===== src/rtl/pipe_pkg.sv =====
// Shared widths, state encoding and constants for the elastic pipeline stage buffer.
package pipe_pkg;

    localparam int WB_W   = 2;
    localparam int MEM_W  = 9;
    localparam int FLAG_W = 4;
    localparam int PC_W   = 32;
    localparam int RDST_W = 3;
    localparam int WORD_W = 16;

    localparam int PIPE_CTRL_W = WB_W + MEM_W;
    // pc, Rdst, alu result, read data, flags
    localparam int PIPE_DATA_W = PC_W + RDST_W + WORD_W + WORD_W + FLAG_W;
    localparam int PIPE_CNT_W  = 16;

    // Encoded as {main_valid, skid_valid}; 2'b01 cannot occur.
    typedef enum logic [1:0] {
        EMPTY = 2'b00,
        BUSY  = 2'b10,
        FULL  = 2'b11
    } pipe_state_e;

    localparam logic [PIPE_CTRL_W-1:0] CTRL_BUBBLE = '0;

endpackage


===== src/rtl/pipe_entry_reg.sv =====
// One buffered pipeline entry: valid + control + payload, updated on the falling edge.
module pipe_entry_reg #(
    parameter int CTRL_W = 11,
    parameter int DATA_W = 71
) (
    input  logic              clk,
    input  logic              rst,
    input  logic              load,
    input  logic              clr,
    input  logic [CTRL_W-1:0] d_ctrl,
    input  logic [DATA_W-1:0] d_data,
    output logic              q_valid,
    output logic [CTRL_W-1:0] q_ctrl,
    output logic [DATA_W-1:0] q_data
);

    // A cleared entry zeroes its control bits (bubble) but keeps the payload.
    always_ff @(negedge clk) begin
        if (rst) begin
            q_valid <= 1'b0;
            q_ctrl  <= '0;
            q_data  <= '0;
        end else if (clr) begin
            q_valid <= 1'b0;
            q_ctrl  <= '0;
        end else if (load) begin
            q_valid <= 1'b1;
            q_ctrl  <= d_ctrl;
            q_data  <= d_data;
        end
    end

endmodule


===== src/rtl/pipe_skid_buff.sv =====
// Elastic two-entry (main + skid) pipeline stage buffer with flush, freeze and stall counter.
module pipe_skid_buff
    import pipe_pkg::*;
#(
    parameter int CTRL_W = PIPE_CTRL_W,
    parameter int DATA_W = PIPE_DATA_W,
    parameter int CNT_W  = PIPE_CNT_W
) (
    input  logic              clk,
    input  logic              rst,
    input  logic              enable,
    input  logic              flush,
    input  logic              i_valid,
    output logic              o_ready,
    input  logic [CTRL_W-1:0] i_ctrl,
    input  logic [DATA_W-1:0] i_data,
    output logic              o_valid,
    input  logic              i_ready,
    output logic [CTRL_W-1:0] o_ctrl,
    output logic [DATA_W-1:0] o_data,
    output logic              o_full,
    output logic [CNT_W-1:0]  o_stall_cnt
);

    logic              skid_valid;
    logic [CTRL_W-1:0] skid_ctrl;
    logic [DATA_W-1:0] skid_data;

    logic              acc;
    logic              take;
    logic              main_load;
    logic              main_clr;
    logic              main_from_skid;
    logic              skid_load;
    logic              skid_clr;
    logic [CTRL_W-1:0] main_d_ctrl;
    logic [DATA_W-1:0] main_d_data;
    pipe_state_e       state;

    assign state   = pipe_state_e'({o_valid, skid_valid});
    assign o_full  = o_valid & skid_valid;
    // Registered full only: no combinational i_ready -> o_ready path.
    assign o_ready = ~skid_valid & enable;
    assign acc     = i_valid & o_ready;
    assign take    = o_valid & i_ready & enable;

    always_comb begin
        main_load      = 1'b0;
        main_clr       = 1'b0;
        main_from_skid = 1'b0;
        skid_load      = 1'b0;
        skid_clr       = 1'b0;
        if (flush) begin
            main_clr = 1'b1;
            skid_clr = 1'b1;
        end else if (enable) begin
            case (state)
                EMPTY: begin
                    if (acc) main_load = 1'b1;
                end
                BUSY: begin
                    if (acc && take)  main_load = 1'b1;
                    else if (acc)     skid_load = 1'b1;
                    else if (take)    main_clr  = 1'b1;
                end
                FULL: begin
                    if (take) begin
                        main_load      = 1'b1;
                        main_from_skid = 1'b1;
                        skid_clr       = 1'b1;
                    end
                end
                default: ;
            endcase
        end
    end

    assign main_d_ctrl = main_from_skid ? skid_ctrl : i_ctrl;
    assign main_d_data = main_from_skid ? skid_data : i_data;

    pipe_entry_reg #(.CTRL_W(CTRL_W), .DATA_W(DATA_W)) u_main (
        .clk     (clk),
        .rst     (rst),
        .load    (main_load),
        .clr     (main_clr),
        .d_ctrl  (main_d_ctrl),
        .d_data  (main_d_data),
        .q_valid (o_valid),
        .q_ctrl  (o_ctrl),
        .q_data  (o_data)
    );

    pipe_entry_reg #(.CTRL_W(CTRL_W), .DATA_W(DATA_W)) u_skid (
        .clk     (clk),
        .rst     (rst),
        .load    (skid_load),
        .clr     (skid_clr),
        .d_ctrl  (i_ctrl),
        .d_data  (i_data),
        .q_valid (skid_valid),
        .q_ctrl  (skid_ctrl),
        .q_data  (skid_data)
    );

    always_ff @(negedge clk) begin
        if (rst) begin
            o_stall_cnt <= '0;
        end else if (!flush && enable && o_valid && !i_ready && (o_stall_cnt != {CNT_W{1'b1}})) begin
            o_stall_cnt <= o_stall_cnt + 1'b1;
        end
    end

endmodule


===== config.mk =====
export PLATFORM = ihp-sg13g2
export DESIGN_NAME = pipe_skid_buff
export DESIGN_NICKNAME = d
export VERILOG_FILES = /design/src/rtl/pipe_pkg.sv /design/src/rtl/pipe_entry_reg.sv /design/src/rtl/pipe_skid_buff.sv
export SDC_FILE = /design/constraint.sdc
export NUM_CORES = 1
export LEC_CHECK = 0
export BUFFER_PORTS_ARGS = -buffer_cell sg13g2_buf_2
export CORE_MARGIN = 20
export CORE_UTILIZATION = 52
export CTS_BUF_LIST = sg13g2_buf_4
export DETAILED_ROUTE_END_ITERATION = 10
export PLACE_DENSITY = 0.79
export SETUP_SLACK_MARGIN = 0.4
export SLEW_MARGIN = 0
export SYNTH_ARGS = -nofsm -noshare
export SYNTH_HDL_FRONTEND = slang
export SYNTH_HIERARCHICAL = 1
export SYNTH_SLANG_ARGS = --single-unit

===== constraint.sdc =====
create_clock -name clk -period 1.1 [get_ports clk]
set_input_delay 0.22 -clock clk [delete_from_list [all_inputs] [get_ports clk]]
set_output_delay 0.22 -clock clk [all_outputs]
set_load 0.02 [all_outputs]

==> impl_metrics.json, run 1 <==
{
  "end_kind": "flip-flop",
  "start_util_pct": 53.7,
  "grt_pass1_wl_mm": 69.1,
  "finalHoldViolCount": 0,
  "path_max_fanout": 8,
  "portBuffers": 188,
  "die_w_um": 227,
  "crit_arrival_ns": 1.33,
  "drtIter0Drc": 821,
  "avgSynthCellArea_um2": 19.8,
  "vias": 9742,
  "peakVddDrop_mv": 9.53,
  "cts_root_buf": "buf_4",
  "synth.yosys.seq_area_share_pct": 49.0,
  "clock_skew_ns": 0.0367,
  "area_delta_synth_final_pct": 58.5,
  "antenna_found_initial": 0,
  "grt_max_degree": 17,
  "nFillCells": 1003,
  "rsz0062_at_grt": "yes",
  "tap_cells": 0,
  "cts_hold_buf": 0,
  "worstPathRequired_ns": 0.80,
  "synth_seq_cells": 182,
  "hp-class": "flip-flop to flip-flop",
  "vias_per_cell": 5.38,
  "drcViolationCount": 0,
  "antenna_cells": 0,
  "drt_first_pass_iters": 5,
  "drv_fanout": 1,
  "place.gp.congestion": 0.520,
  "grt-ovfl-total": 0,
  "core_um2": 33900,
  "rows": 48,
  "numCtsBuffers": 49,
  "path_clk_slew_ns": 0.03,
  "grt_pass1_vias": 9503,
  "h-tree-depth": 5,
  "routedWlPerCell_um": 27.4,
  "layout.nets": 1892,
  "io_pins": 189,
  "r2r_cells": 10,
  "worst_pin_slew_ns": 0.227,
  "violations": "max-fanout violations, negative setup slack",
  "die_area_um2": 51500,
  "critPathKind": "input port to flip-flop",
  "slowest_stage": "nand4_1",
  "drv_cap": 0,
  "antenna_left": 0,
  "power_mw": 15.6,
  "die_h_um": 227,
  "ys_warn_count": 5,
  "hold_depth": 2,
  "crit_path_start_kind": "input port",
  "synth_cell_types": 27,
  "syn_area_um2": 18200,
  "hpwlAfterDp_mm": 27.7,
  "layout_common_cells": "nor2b_1, mux2_1, buf_1, inv_1, tiehi",
  "cp_common_cell": "buf_16",
  "powerDensity_nw_per_um2": 540,
  "drive_gt1_share_pct": 30.0,
  "synth_cells": 921,
  "mostFrequentLayoutCell": "nor2b_1",
  "drv_slew": 0,
  "whs_ns": 0.302,
  "clock-sinks": 182,
  "power_leakage_nw": 652,
  "track_usage_pct": 11.8,
  "clock_path_buffers": 3,
  "clk_latency_ns": 0.39,
  "status": "finished, violations left",
  "cts_tree": "built",
  "worstPathCellList": "buf_16 > nand4_1 > nor2_2 > buf_8 > buf_16 > buf_16 > mux2_1 > nor2b_1 > mux2_1",
  "setup_ws_ns": -0.539,
  "slew_headroom_pct": 91.0,
  "cpPeakStageDelay_ns": 0.19,
  "wl_mm": 49.7,
  "setup-violations-final": 283
}
-- flip-flops by register name, indices dropped and copies added (netlist names) --
name,count
o_stall_cnt,16
u_main/q_ctrl,11
u_main/q_data,71
u_main/q_valid,1
u_skid/q_ctrl,11
u_skid/q_data,71
u_skid/q_valid,1
-- worst paths after layout --
kind	start	end	slack (ns)
min reg2reg	u_skid/q_ctrl[1]	u_skid/q_ctrl[1]	0.30
min	u_skid/q_ctrl[1]	u_skid/q_ctrl[1]	0.30
max reg2reg	u_skid/q_valid	u_main/q_data[22]	-0.49
max	i_ready	u_main/q_data[22]	-0.54
-- worst max-delay path: cells and delay by family --
| kind | cells | cell delay (ns) |
|---|---|---|
| buffers and inverters | 4 | 0.39 |
| AND/OR/NAND/NOR | 3 | 0.44 |
| multiplexers | 2 | 0.27 |
-- cell families after synthesis --
kind of cell	share of synthesized area, %
AO/OA/AOI/OAI	1.75
flip-flops	49.0
XOR/XNOR	0.638
buffers and inverters	6.74
multiplexers	22.3
AND/OR/NAND/NOR	19.4
other	0.120
-- power by group --
| part | internal, mW | switching, mW |
|---|---|---|
| Clock | 2.19 | 3.06 |
| Combinational | 0.702 | 0.521 |
| Sequential | 9.06 | 0.0325 |
-- metal layers --
| metal | part of all wire (%) | track usage, % | wire (um) | vias up |
|---|---|---|---|---|
| Metal5 | 0.030 | 0 | 15 | - |
| Metal4 | 10 | 2.02 | 5040 | 4 |
| Metal3 | 35 | 14.9 | 17200 | 528 |
| Metal2 | 55 | 32.5 | 27500 | 4419 |
| Metal1 | - | - | - | 4791 |
-- area by class of cell --
type                            count  area, um^2  share of cell area [%]
Clock buffer                       49         711                    2.47
Clock inverter                    192        1050                    3.62
Inverter                            8        50.8                   0.176
Multi-Input combinational cell    660        8400                    29.1
Sequential cell                   182        9100                    31.5
Tie cell                          182        1320                    4.58
Timing Repair Buffer              539        8220                    28.5
-- per-stage QoR --
step                      worst slack, ns  instances  setup TNS, ns  utilization, %  area, um^2
after floorplan                    -0.576       1100         -98.00               -       20000
after global placement             -0.866       1427        -141.09            67.7       22900
after CTS                          -0.489       1764         -96.14            82.8       28100
final                              -0.539       1812        -111.48            85.1       28800
after detailed placement           -0.896       1429        -144.48            67.7       22900
after global routing               -0.572       1812        -116.93            85.1       28800
-- cells in the mapped netlist --
master | n | area, um^2
nor2b_2 | 2 | 25.4
buf_2 | 27 | 245
and4_1 | 1 | 14.5
nor2b_1 | 287 | 2600
xnor2_1 | 8 | 116
inv_1 | 11 | 59.9
nand2b_1 | 24 | 218
dfrbpq_1 | 182 | 8920
nor2_1 | 20 | 145
and3_1 | 1 | 12.7
tiehi | 3 | 21.8
buf_16 | 14 | 635
dlygate4sd2_1 | 1 | 14.5
nor4_1 | 9 | 98.0
a21oi_1 | 32 | 290
nand2_1 | 25 | 181
buf_4 | 1 | 14.5
nand4_1 | 4 | 43.5
buf_1 | 16 | 116
nand3_1 | 4 | 36.3
mux2_1 | 224 | 4060
or2_1 | 4 | 36.3
and2_1 | 4 | 36.3
o21ai_1 | 3 | 27.2
buf_8 | 6 | 142
nor3_2 | 1 | 16.3
nor3_1 | 7 | 63.5
-- timing repair --
item                                    in CTS  in global routing
endpoints found under the setup margin     283                283
endpoints found under the hold margin        0                  0
pin swaps                                   24                 31
gates resized for setup                    230                 66
setup buffers                               97                 48
No activity file was read; power rests on OpenSTA's default activity.
==> inputs of run 2 (changes only) <==
--- a/config.mk
+++ b/config.mk
@@ -10,7 +10,7 @@
 export CORE_UTILIZATION = 52
 export CTS_BUF_LIST = sg13g2_buf_4
 export DETAILED_ROUTE_END_ITERATION = 10
-export PLACE_DENSITY = 0.79
+export PLACE_DENSITY = 0.87
 export SETUP_SLACK_MARGIN = 0.4
 export SLEW_MARGIN = 0
 export SYNTH_ARGS = -nofsm -noshare
==> impl_metrics.json, run 2 (synthesized netlist as in run 1, its figures left out) <==
{
  "status": "finished, violations left",
  "violations": "max-fanout violations, negative setup slack",
  "io_pins": 189,
  "finalHoldViolCount": 0,
  "worst_pin_slew_ns": 0.231,
  "clock-sinks": 182,
  "end_kind": "flip-flop",
  "cts_tree": "built",
  "crit_arrival_ns": 1.31,
  "start_util_pct": 53.7,
  "reg_top3": "u_main/q_data (71), u_skid/q_data (71), o_stall_cnt (16)",
  "critPathKind": "input port to flip-flop",
  "worstPathRequired_ns": 0.78,
  "drt-metal2-wl_mm": 29.9,
  "cts_root_buf": "buf_4",
  "setup_ws_ns": -0.524,
  "hold_depth": 2,
  "place.gp.congestion": 0.521,
  "grt_pass1_vias": 9807,
  "r2r-end": "u_main/q_data[67]",
  "metal4WireLength_mm": 6.91,
  "antenna_cells": 0,
  "place_inst": 1424,
  "area_delta_synth_final_pct": 60.8,
  "track_usage_pct": 12.6,
  "rows": 48,
  "drive_gt1_share_pct": 32.2,
  "hp-class": "flip-flop to flip-flop",
  "path_max_fanout": 8,
  "drv_slew": 0,
  "drv_cap": 0,
  "dr_wl_metal3_mm": 18.1,
  "vias": 10071,
  "instances_no_fill": 1793,
  "layout.nets": 1873,
  "antenna_left": 0,
  "powerDensity_nw_per_um2": 538,
  "die_h_um": 227,
  "drt_first_pass_iters": 5,
  "numCtsBuffers": 49,
  "die_w_um": 227,
  "die_area_um2": 51500,
  "post_dp_cell_area_um2": 23000,
  "setup-violations-final": 283,
  "rr_startpoint": "u_skid/q_valid",
  "grt_max_degree": 17,
  "design_area_um2": 29200,
  "vias_per_cell": 5.62,
  "mostFrequentLayoutCell": "nor2b_1",
  "grt_pass1_wl_mm": 73.8,
  "drv_fanout": 1,
  "clock_path_buffers": 3,
  "grt-ovfl-total": 0,
  "rsz0062_at_grt": "yes",
  "portBuffers": 188,
  "r2r_cells": 11,
  "routedWlPerCell_um": 30.7,
  "clk_latency_ns": 0.40,
  "nFillCells": 934,
  "drtIter0Drc": 1044,
  "crit_path_start_kind": "input port",
  "drcViolationCount": 0,
  "wl_mm": 55.0,
  "antenna_found_initial": 0,
  "core_um2": 33900,
  "tap_cells": 0,
  "layout_common_cells": "nor2b_1, mux2_1, inv_1, tiehi, buf_1",
  "tns_ns": -113.65,
  "path_clk_slew_ns": 0.04,
  "power_leakage_nw": 660,
  "rrSetupSlack_ns": -0.48,
  "peakVddDrop_mv": 5.77,
  "hp-start": "u_skid/q_ctrl[1]",
  "place_ws_ns": -0.860,
  "whs_ns": 0.313,
  "hpwlAfterDp_mm": 29.1,
  "cts_hold_buf": 0,
  "h-tree-depth": 5,
  "min_delay_worst_endpoint": "u_skid/q_ctrl[1]",
  "slew_headroom_pct": 90.8,
  "clock_skew_ns": 0.0442
}
run 2: what timing repair did:
item	CTS	global route
setup buffers	85	46
hold endpoints to repair	0	0
resized for setup	256	89
cloned	0	0
endpoints found under the setup margin	283	283
pin swaps	17	15
run 2: worst max path at each step:
stage	endpoint	depth (start not counted)	startpoint	slack (ns)
2_1_floorplan	u_skid/q_data[0]	7	i_ready	-0.58
3_3_place_gp	u_skid/q_ctrl[9]	9	enable	-0.81
3_5_place_dp	u_skid/q_ctrl[5]	9	enable	-0.86
4_1_cts	o_full	3	u_main/q_valid	-0.47
5_1_grt	o_full	3	u_main/q_valid	-0.52
6_report	u_main/q_data[67]	10	i_valid	-0.52
run 2: power breakdown:
part           switching, mW  internal [mW]
clock network           3.14           2.19
registers             0.0344           9.06
logic                  0.567          0.744
total                   3.74           12.0
run 2: per-stage QoR:
| step | utilization (%) | power, mW |
|---|---|---|
| floorplan | - | 10.5 |
| global placement | 68.0 | 10.8 |
| detailed placement | 68.0 | 10.9 |
| CTS | 83.1 | 15.1 |
| global route | 86.3 | 16.3 |
| finish | 86.3 | 15.7 |
run 2: layer usage:
layer / GRT usage (%) / share of wire, % / vias to the layer above
Metal1: - / - / 4755
Metal2: 35.1 / 54 / 4659
Metal5: 0 / 0.14 / -
Metal4: 3.11 / 13 / 17
Metal3: 15.0 / 33 / 640
run 2: layout make-up:
class	instances	area, um^2	share of cell area, %
Clock buffer	49	711	2.43
Multi-Input combinational cell	660	8440	28.9
Inverter	8	56.2	0.192
Sequential cell	182	9100	31.1
Tie cell	182	1320	4.52
Timing Repair Buffer	520	8570	29.3
Clock inverter	192	1050	3.57
run 2: critical path, stage by stage:
cell and delay, ns:
buf_2 0.07, nor2_2 0.08, buf_1 0.10, nand4_1 0.17
nand2b_1 0.13, nor2b_2 0.09, buf_2 0.12, buf_16 0.09
buf_16 0.08, mux2_1 0.15
==> inputs of run 3 (changes only) <==
--- a/config.mk
+++ b/config.mk
@@ -8,10 +8,11 @@
 export BUFFER_PORTS_ARGS = -buffer_cell sg13g2_buf_2
 export CORE_MARGIN = 20
 export CORE_UTILIZATION = 52
-export CTS_BUF_LIST = sg13g2_buf_4
+export CTS_BUF_LIST = sg13g2_buf_8
 export DETAILED_ROUTE_END_ITERATION = 10
 export PLACE_DENSITY = 0.87
-export SETUP_SLACK_MARGIN = 0.4
+export REMOVE_ABC_BUFFERS = 1
+export SETUP_SLACK_MARGIN = 0.05
 export SLEW_MARGIN = 0
 export SYNTH_ARGS = -nofsm -noshare
 export SYNTH_HDL_FRONTEND = slang
==> impl_metrics.json, run 3 (synthesized netlist as in run 1, its figures left out) <==
{
  "rsz0062_at_grt": "yes",
  "drtIter0Drc": 1126,
  "die_w_um": 227,
  "area_delta_synth_final_pct": 62.0,
  "worst_pin_slew_ns": 0.258,
  "antenna_left": 0,
  "place_inst": 1430,
  "cts_hold_buf": 0,
  "portBuffers": 188,
  "power_leakage_nw": 668,
  "hold_depth": 2,
  "cpPeakStageDelay_ns": 0.24,
  "drcViolationCount": 0,
  "path_clk_slew_ns": 0.04,
  "post_dp_cell_area_um2": 22800,
  "rrSetupSlack_ns": -0.61,
  "rows": 48,
  "hp-class": "flip-flop to flip-flop",
  "critPathKind": "input port to flip-flop",
  "drive_gt1_share_pct": 31.3,
  "clock-sinks": 182,
  "nFillCells": 822,
  "crit_cells": 10,
  "antenna_cells": 0,
  "path_max_fanout": 8,
  "worstPathRequired_ns": 0.78,
  "layout_common_cells": "nor2b_1, mux2_1, buf_1, buf_8, inv_1",
  "worst_path_dominant_cell_family": "simple AND/OR/NAND/NOR gates",
  "instances_no_fill": 1810,
  "grt_max_degree": 17,
  "grt_pass1_vias": 10206,
  "grt-ovfl-total": 0,
  "io_pins": 189,
  "die_h_um": 227,
  "hpwlAfterDp_mm": 28.4,
  "start_util_pct": 53.7,
  "grt_pass1_wl_mm": 81.8,
  "slew_headroom_pct": 89.7,
  "track_usage_pct": 14.2,
  "post-route-util_pct": 87.0,
  "crit_path_start_kind": "input port",
  "setup-violations-final": 283,
  "crit_arrival_ns": 1.44,
  "slowest_stage": "nand4_1",
  "clock_path_buffers": 3,
  "worstPathCellList": "buf_16 > nand4_1 > nor2_2 > buf_8 > buf_8 > buf_16 > buf_1 > mux2_1 > nor2b_1 > mux2_1",
  "r2r_cells": 10,
  "wl_mm": 64.7,
  "cts_root_buf": "buf_8",
  "clock_skew_ns": 0.0364,
  "min_delay_worst_endpoint": "u_skid/q_ctrl[8]",
  "drv_fanout": 1,
  "peakVddDrop_mv": 9.11,
  "drt_first_pass_iters": 7,
  "tap_cells": 0,
  "crit_buf_inv": 5,
  "core_um2": 33900,
  "r2r-end": "u_main/q_data[2]",
  "status": "finished, violations left",
  "vias_per_cell": 6.12,
  "vias": 11078,
  "powerDensity_nw_per_um2": 616,
  "design_area_um2": 29500,
  "reg_top3": "u_main/q_data (71), u_skid/q_data (71), o_stall_cnt (16)",
  "cts_tree": "built",
  "drv_slew": 0,
  "drv_cap": 0,
  "layout.nets": 1890,
  "violations": "max-fanout violations, negative setup slack",
  "setup_ws_ns": -0.656,
  "end_kind": "flip-flop",
  "mostFrequentLayoutCell": "nor2b_1",
  "hp-start": "u_skid/q_ctrl[8]",
  "antenna_found_initial": 0,
  "whs_ns": 0.346,
  "routedWlPerCell_um": 35.8,
  "finalHoldViolCount": 0,
  "h-tree-depth": 5,
  "rr_startpoint": "u_skid/q_valid",
  "numCtsBuffers": 49,
  "die_area_um2": 51500,
  "clk_latency_ns": 0.38,
  "place.gp.congestion": 0.545
}
==> run 3: cell count changes in the layout (fill, tap and decap cells not counted), sizes merged <==
cell and delta:
buf +17
==> run 3: worst max-delay path by stage <==
| stage | start | slack (ns) | endpoint |
|---|---|---|---|
| floorplan | i_ready | -3.06 | u_main/q_data[0] |
| global placement | i_ready | -0.80 | u_main/q_data[21] |
| detailed placement | i_ready | -0.89 | u_main/q_data[19] |
| CTS | u_skid/q_valid | -0.49 | o_full |
| global route | u_skid/q_valid | -0.67 | u_main/q_data[2] |
| finish | enable | -0.66 | u_main/q_data[2] |
==> run 3: worst min-delay path: stages, from the launching register on <==
cell and delay, ns:
dfrbpq_1 0.20, nand2b_1 0.06, a21oi_2 0.06
==> run 3: metrics by stage <==
step	power (mW)	setup TNS, ns	setup slack [ns]
3_3_place_gp	10.8	-133.04	-0.804
6_report	18.1	-117.25	-0.656
5_1_grt	18.6	-123.24	-0.666
3_5_place_dp	10.8	-140.84	-0.894
2_1_floorplan	10.3	-393.97	-3.06
4_1_cts	17.1	-91.10	-0.490
==> run 3: where the power goes <==
group,total [mW],internal (mW),switching (mW)
Clock,7.72,3.84,3.89
Sequential,9.09,9.05,0.0387
Combinational,1.33,0.721,0.613
Total,18.1,13.6,4.54
==> run 3: repair_timing <==
| item | 4_1_cts | 5_1_grt |
|---|---|---|
| pin swaps | 38 | 33 |
| resized for setup | 337 | 91 |
| setup endpoints to repair | 283 | 283 |
| setup buffers | 103 | 56 |
| cloned | 0 | 0 |
==> run 3: layer usage <==
layer | vias up | track usage, % | part of all wire [%] | routed length (um)
Metal1 | 4805 | - | - | -
Metal2 | 5204 | 39.5 | 49 | 31600
Metal3 | 1026 | 17.6 | 36 | 23000
Metal4 | 43 | 2.27 | 15 | 9730
Metal5 | - | 0.155 | 0.51 | 333
==> run 3: cell type report <==
type | instances | area [um^2] | area share [%]
clock buffers | 49 | 1160 | 3.92
clock inverters | 192 | 1050 | 3.55
inverters | 8 | 43.5 | 0.148
multi-input cells | 660 | 8470 | 28.7
flip-flops and latches | 182 | 9100 | 30.9
tie cells | 182 | 1320 | 4.48
repair buffers | 537 | 8340 | 28.3
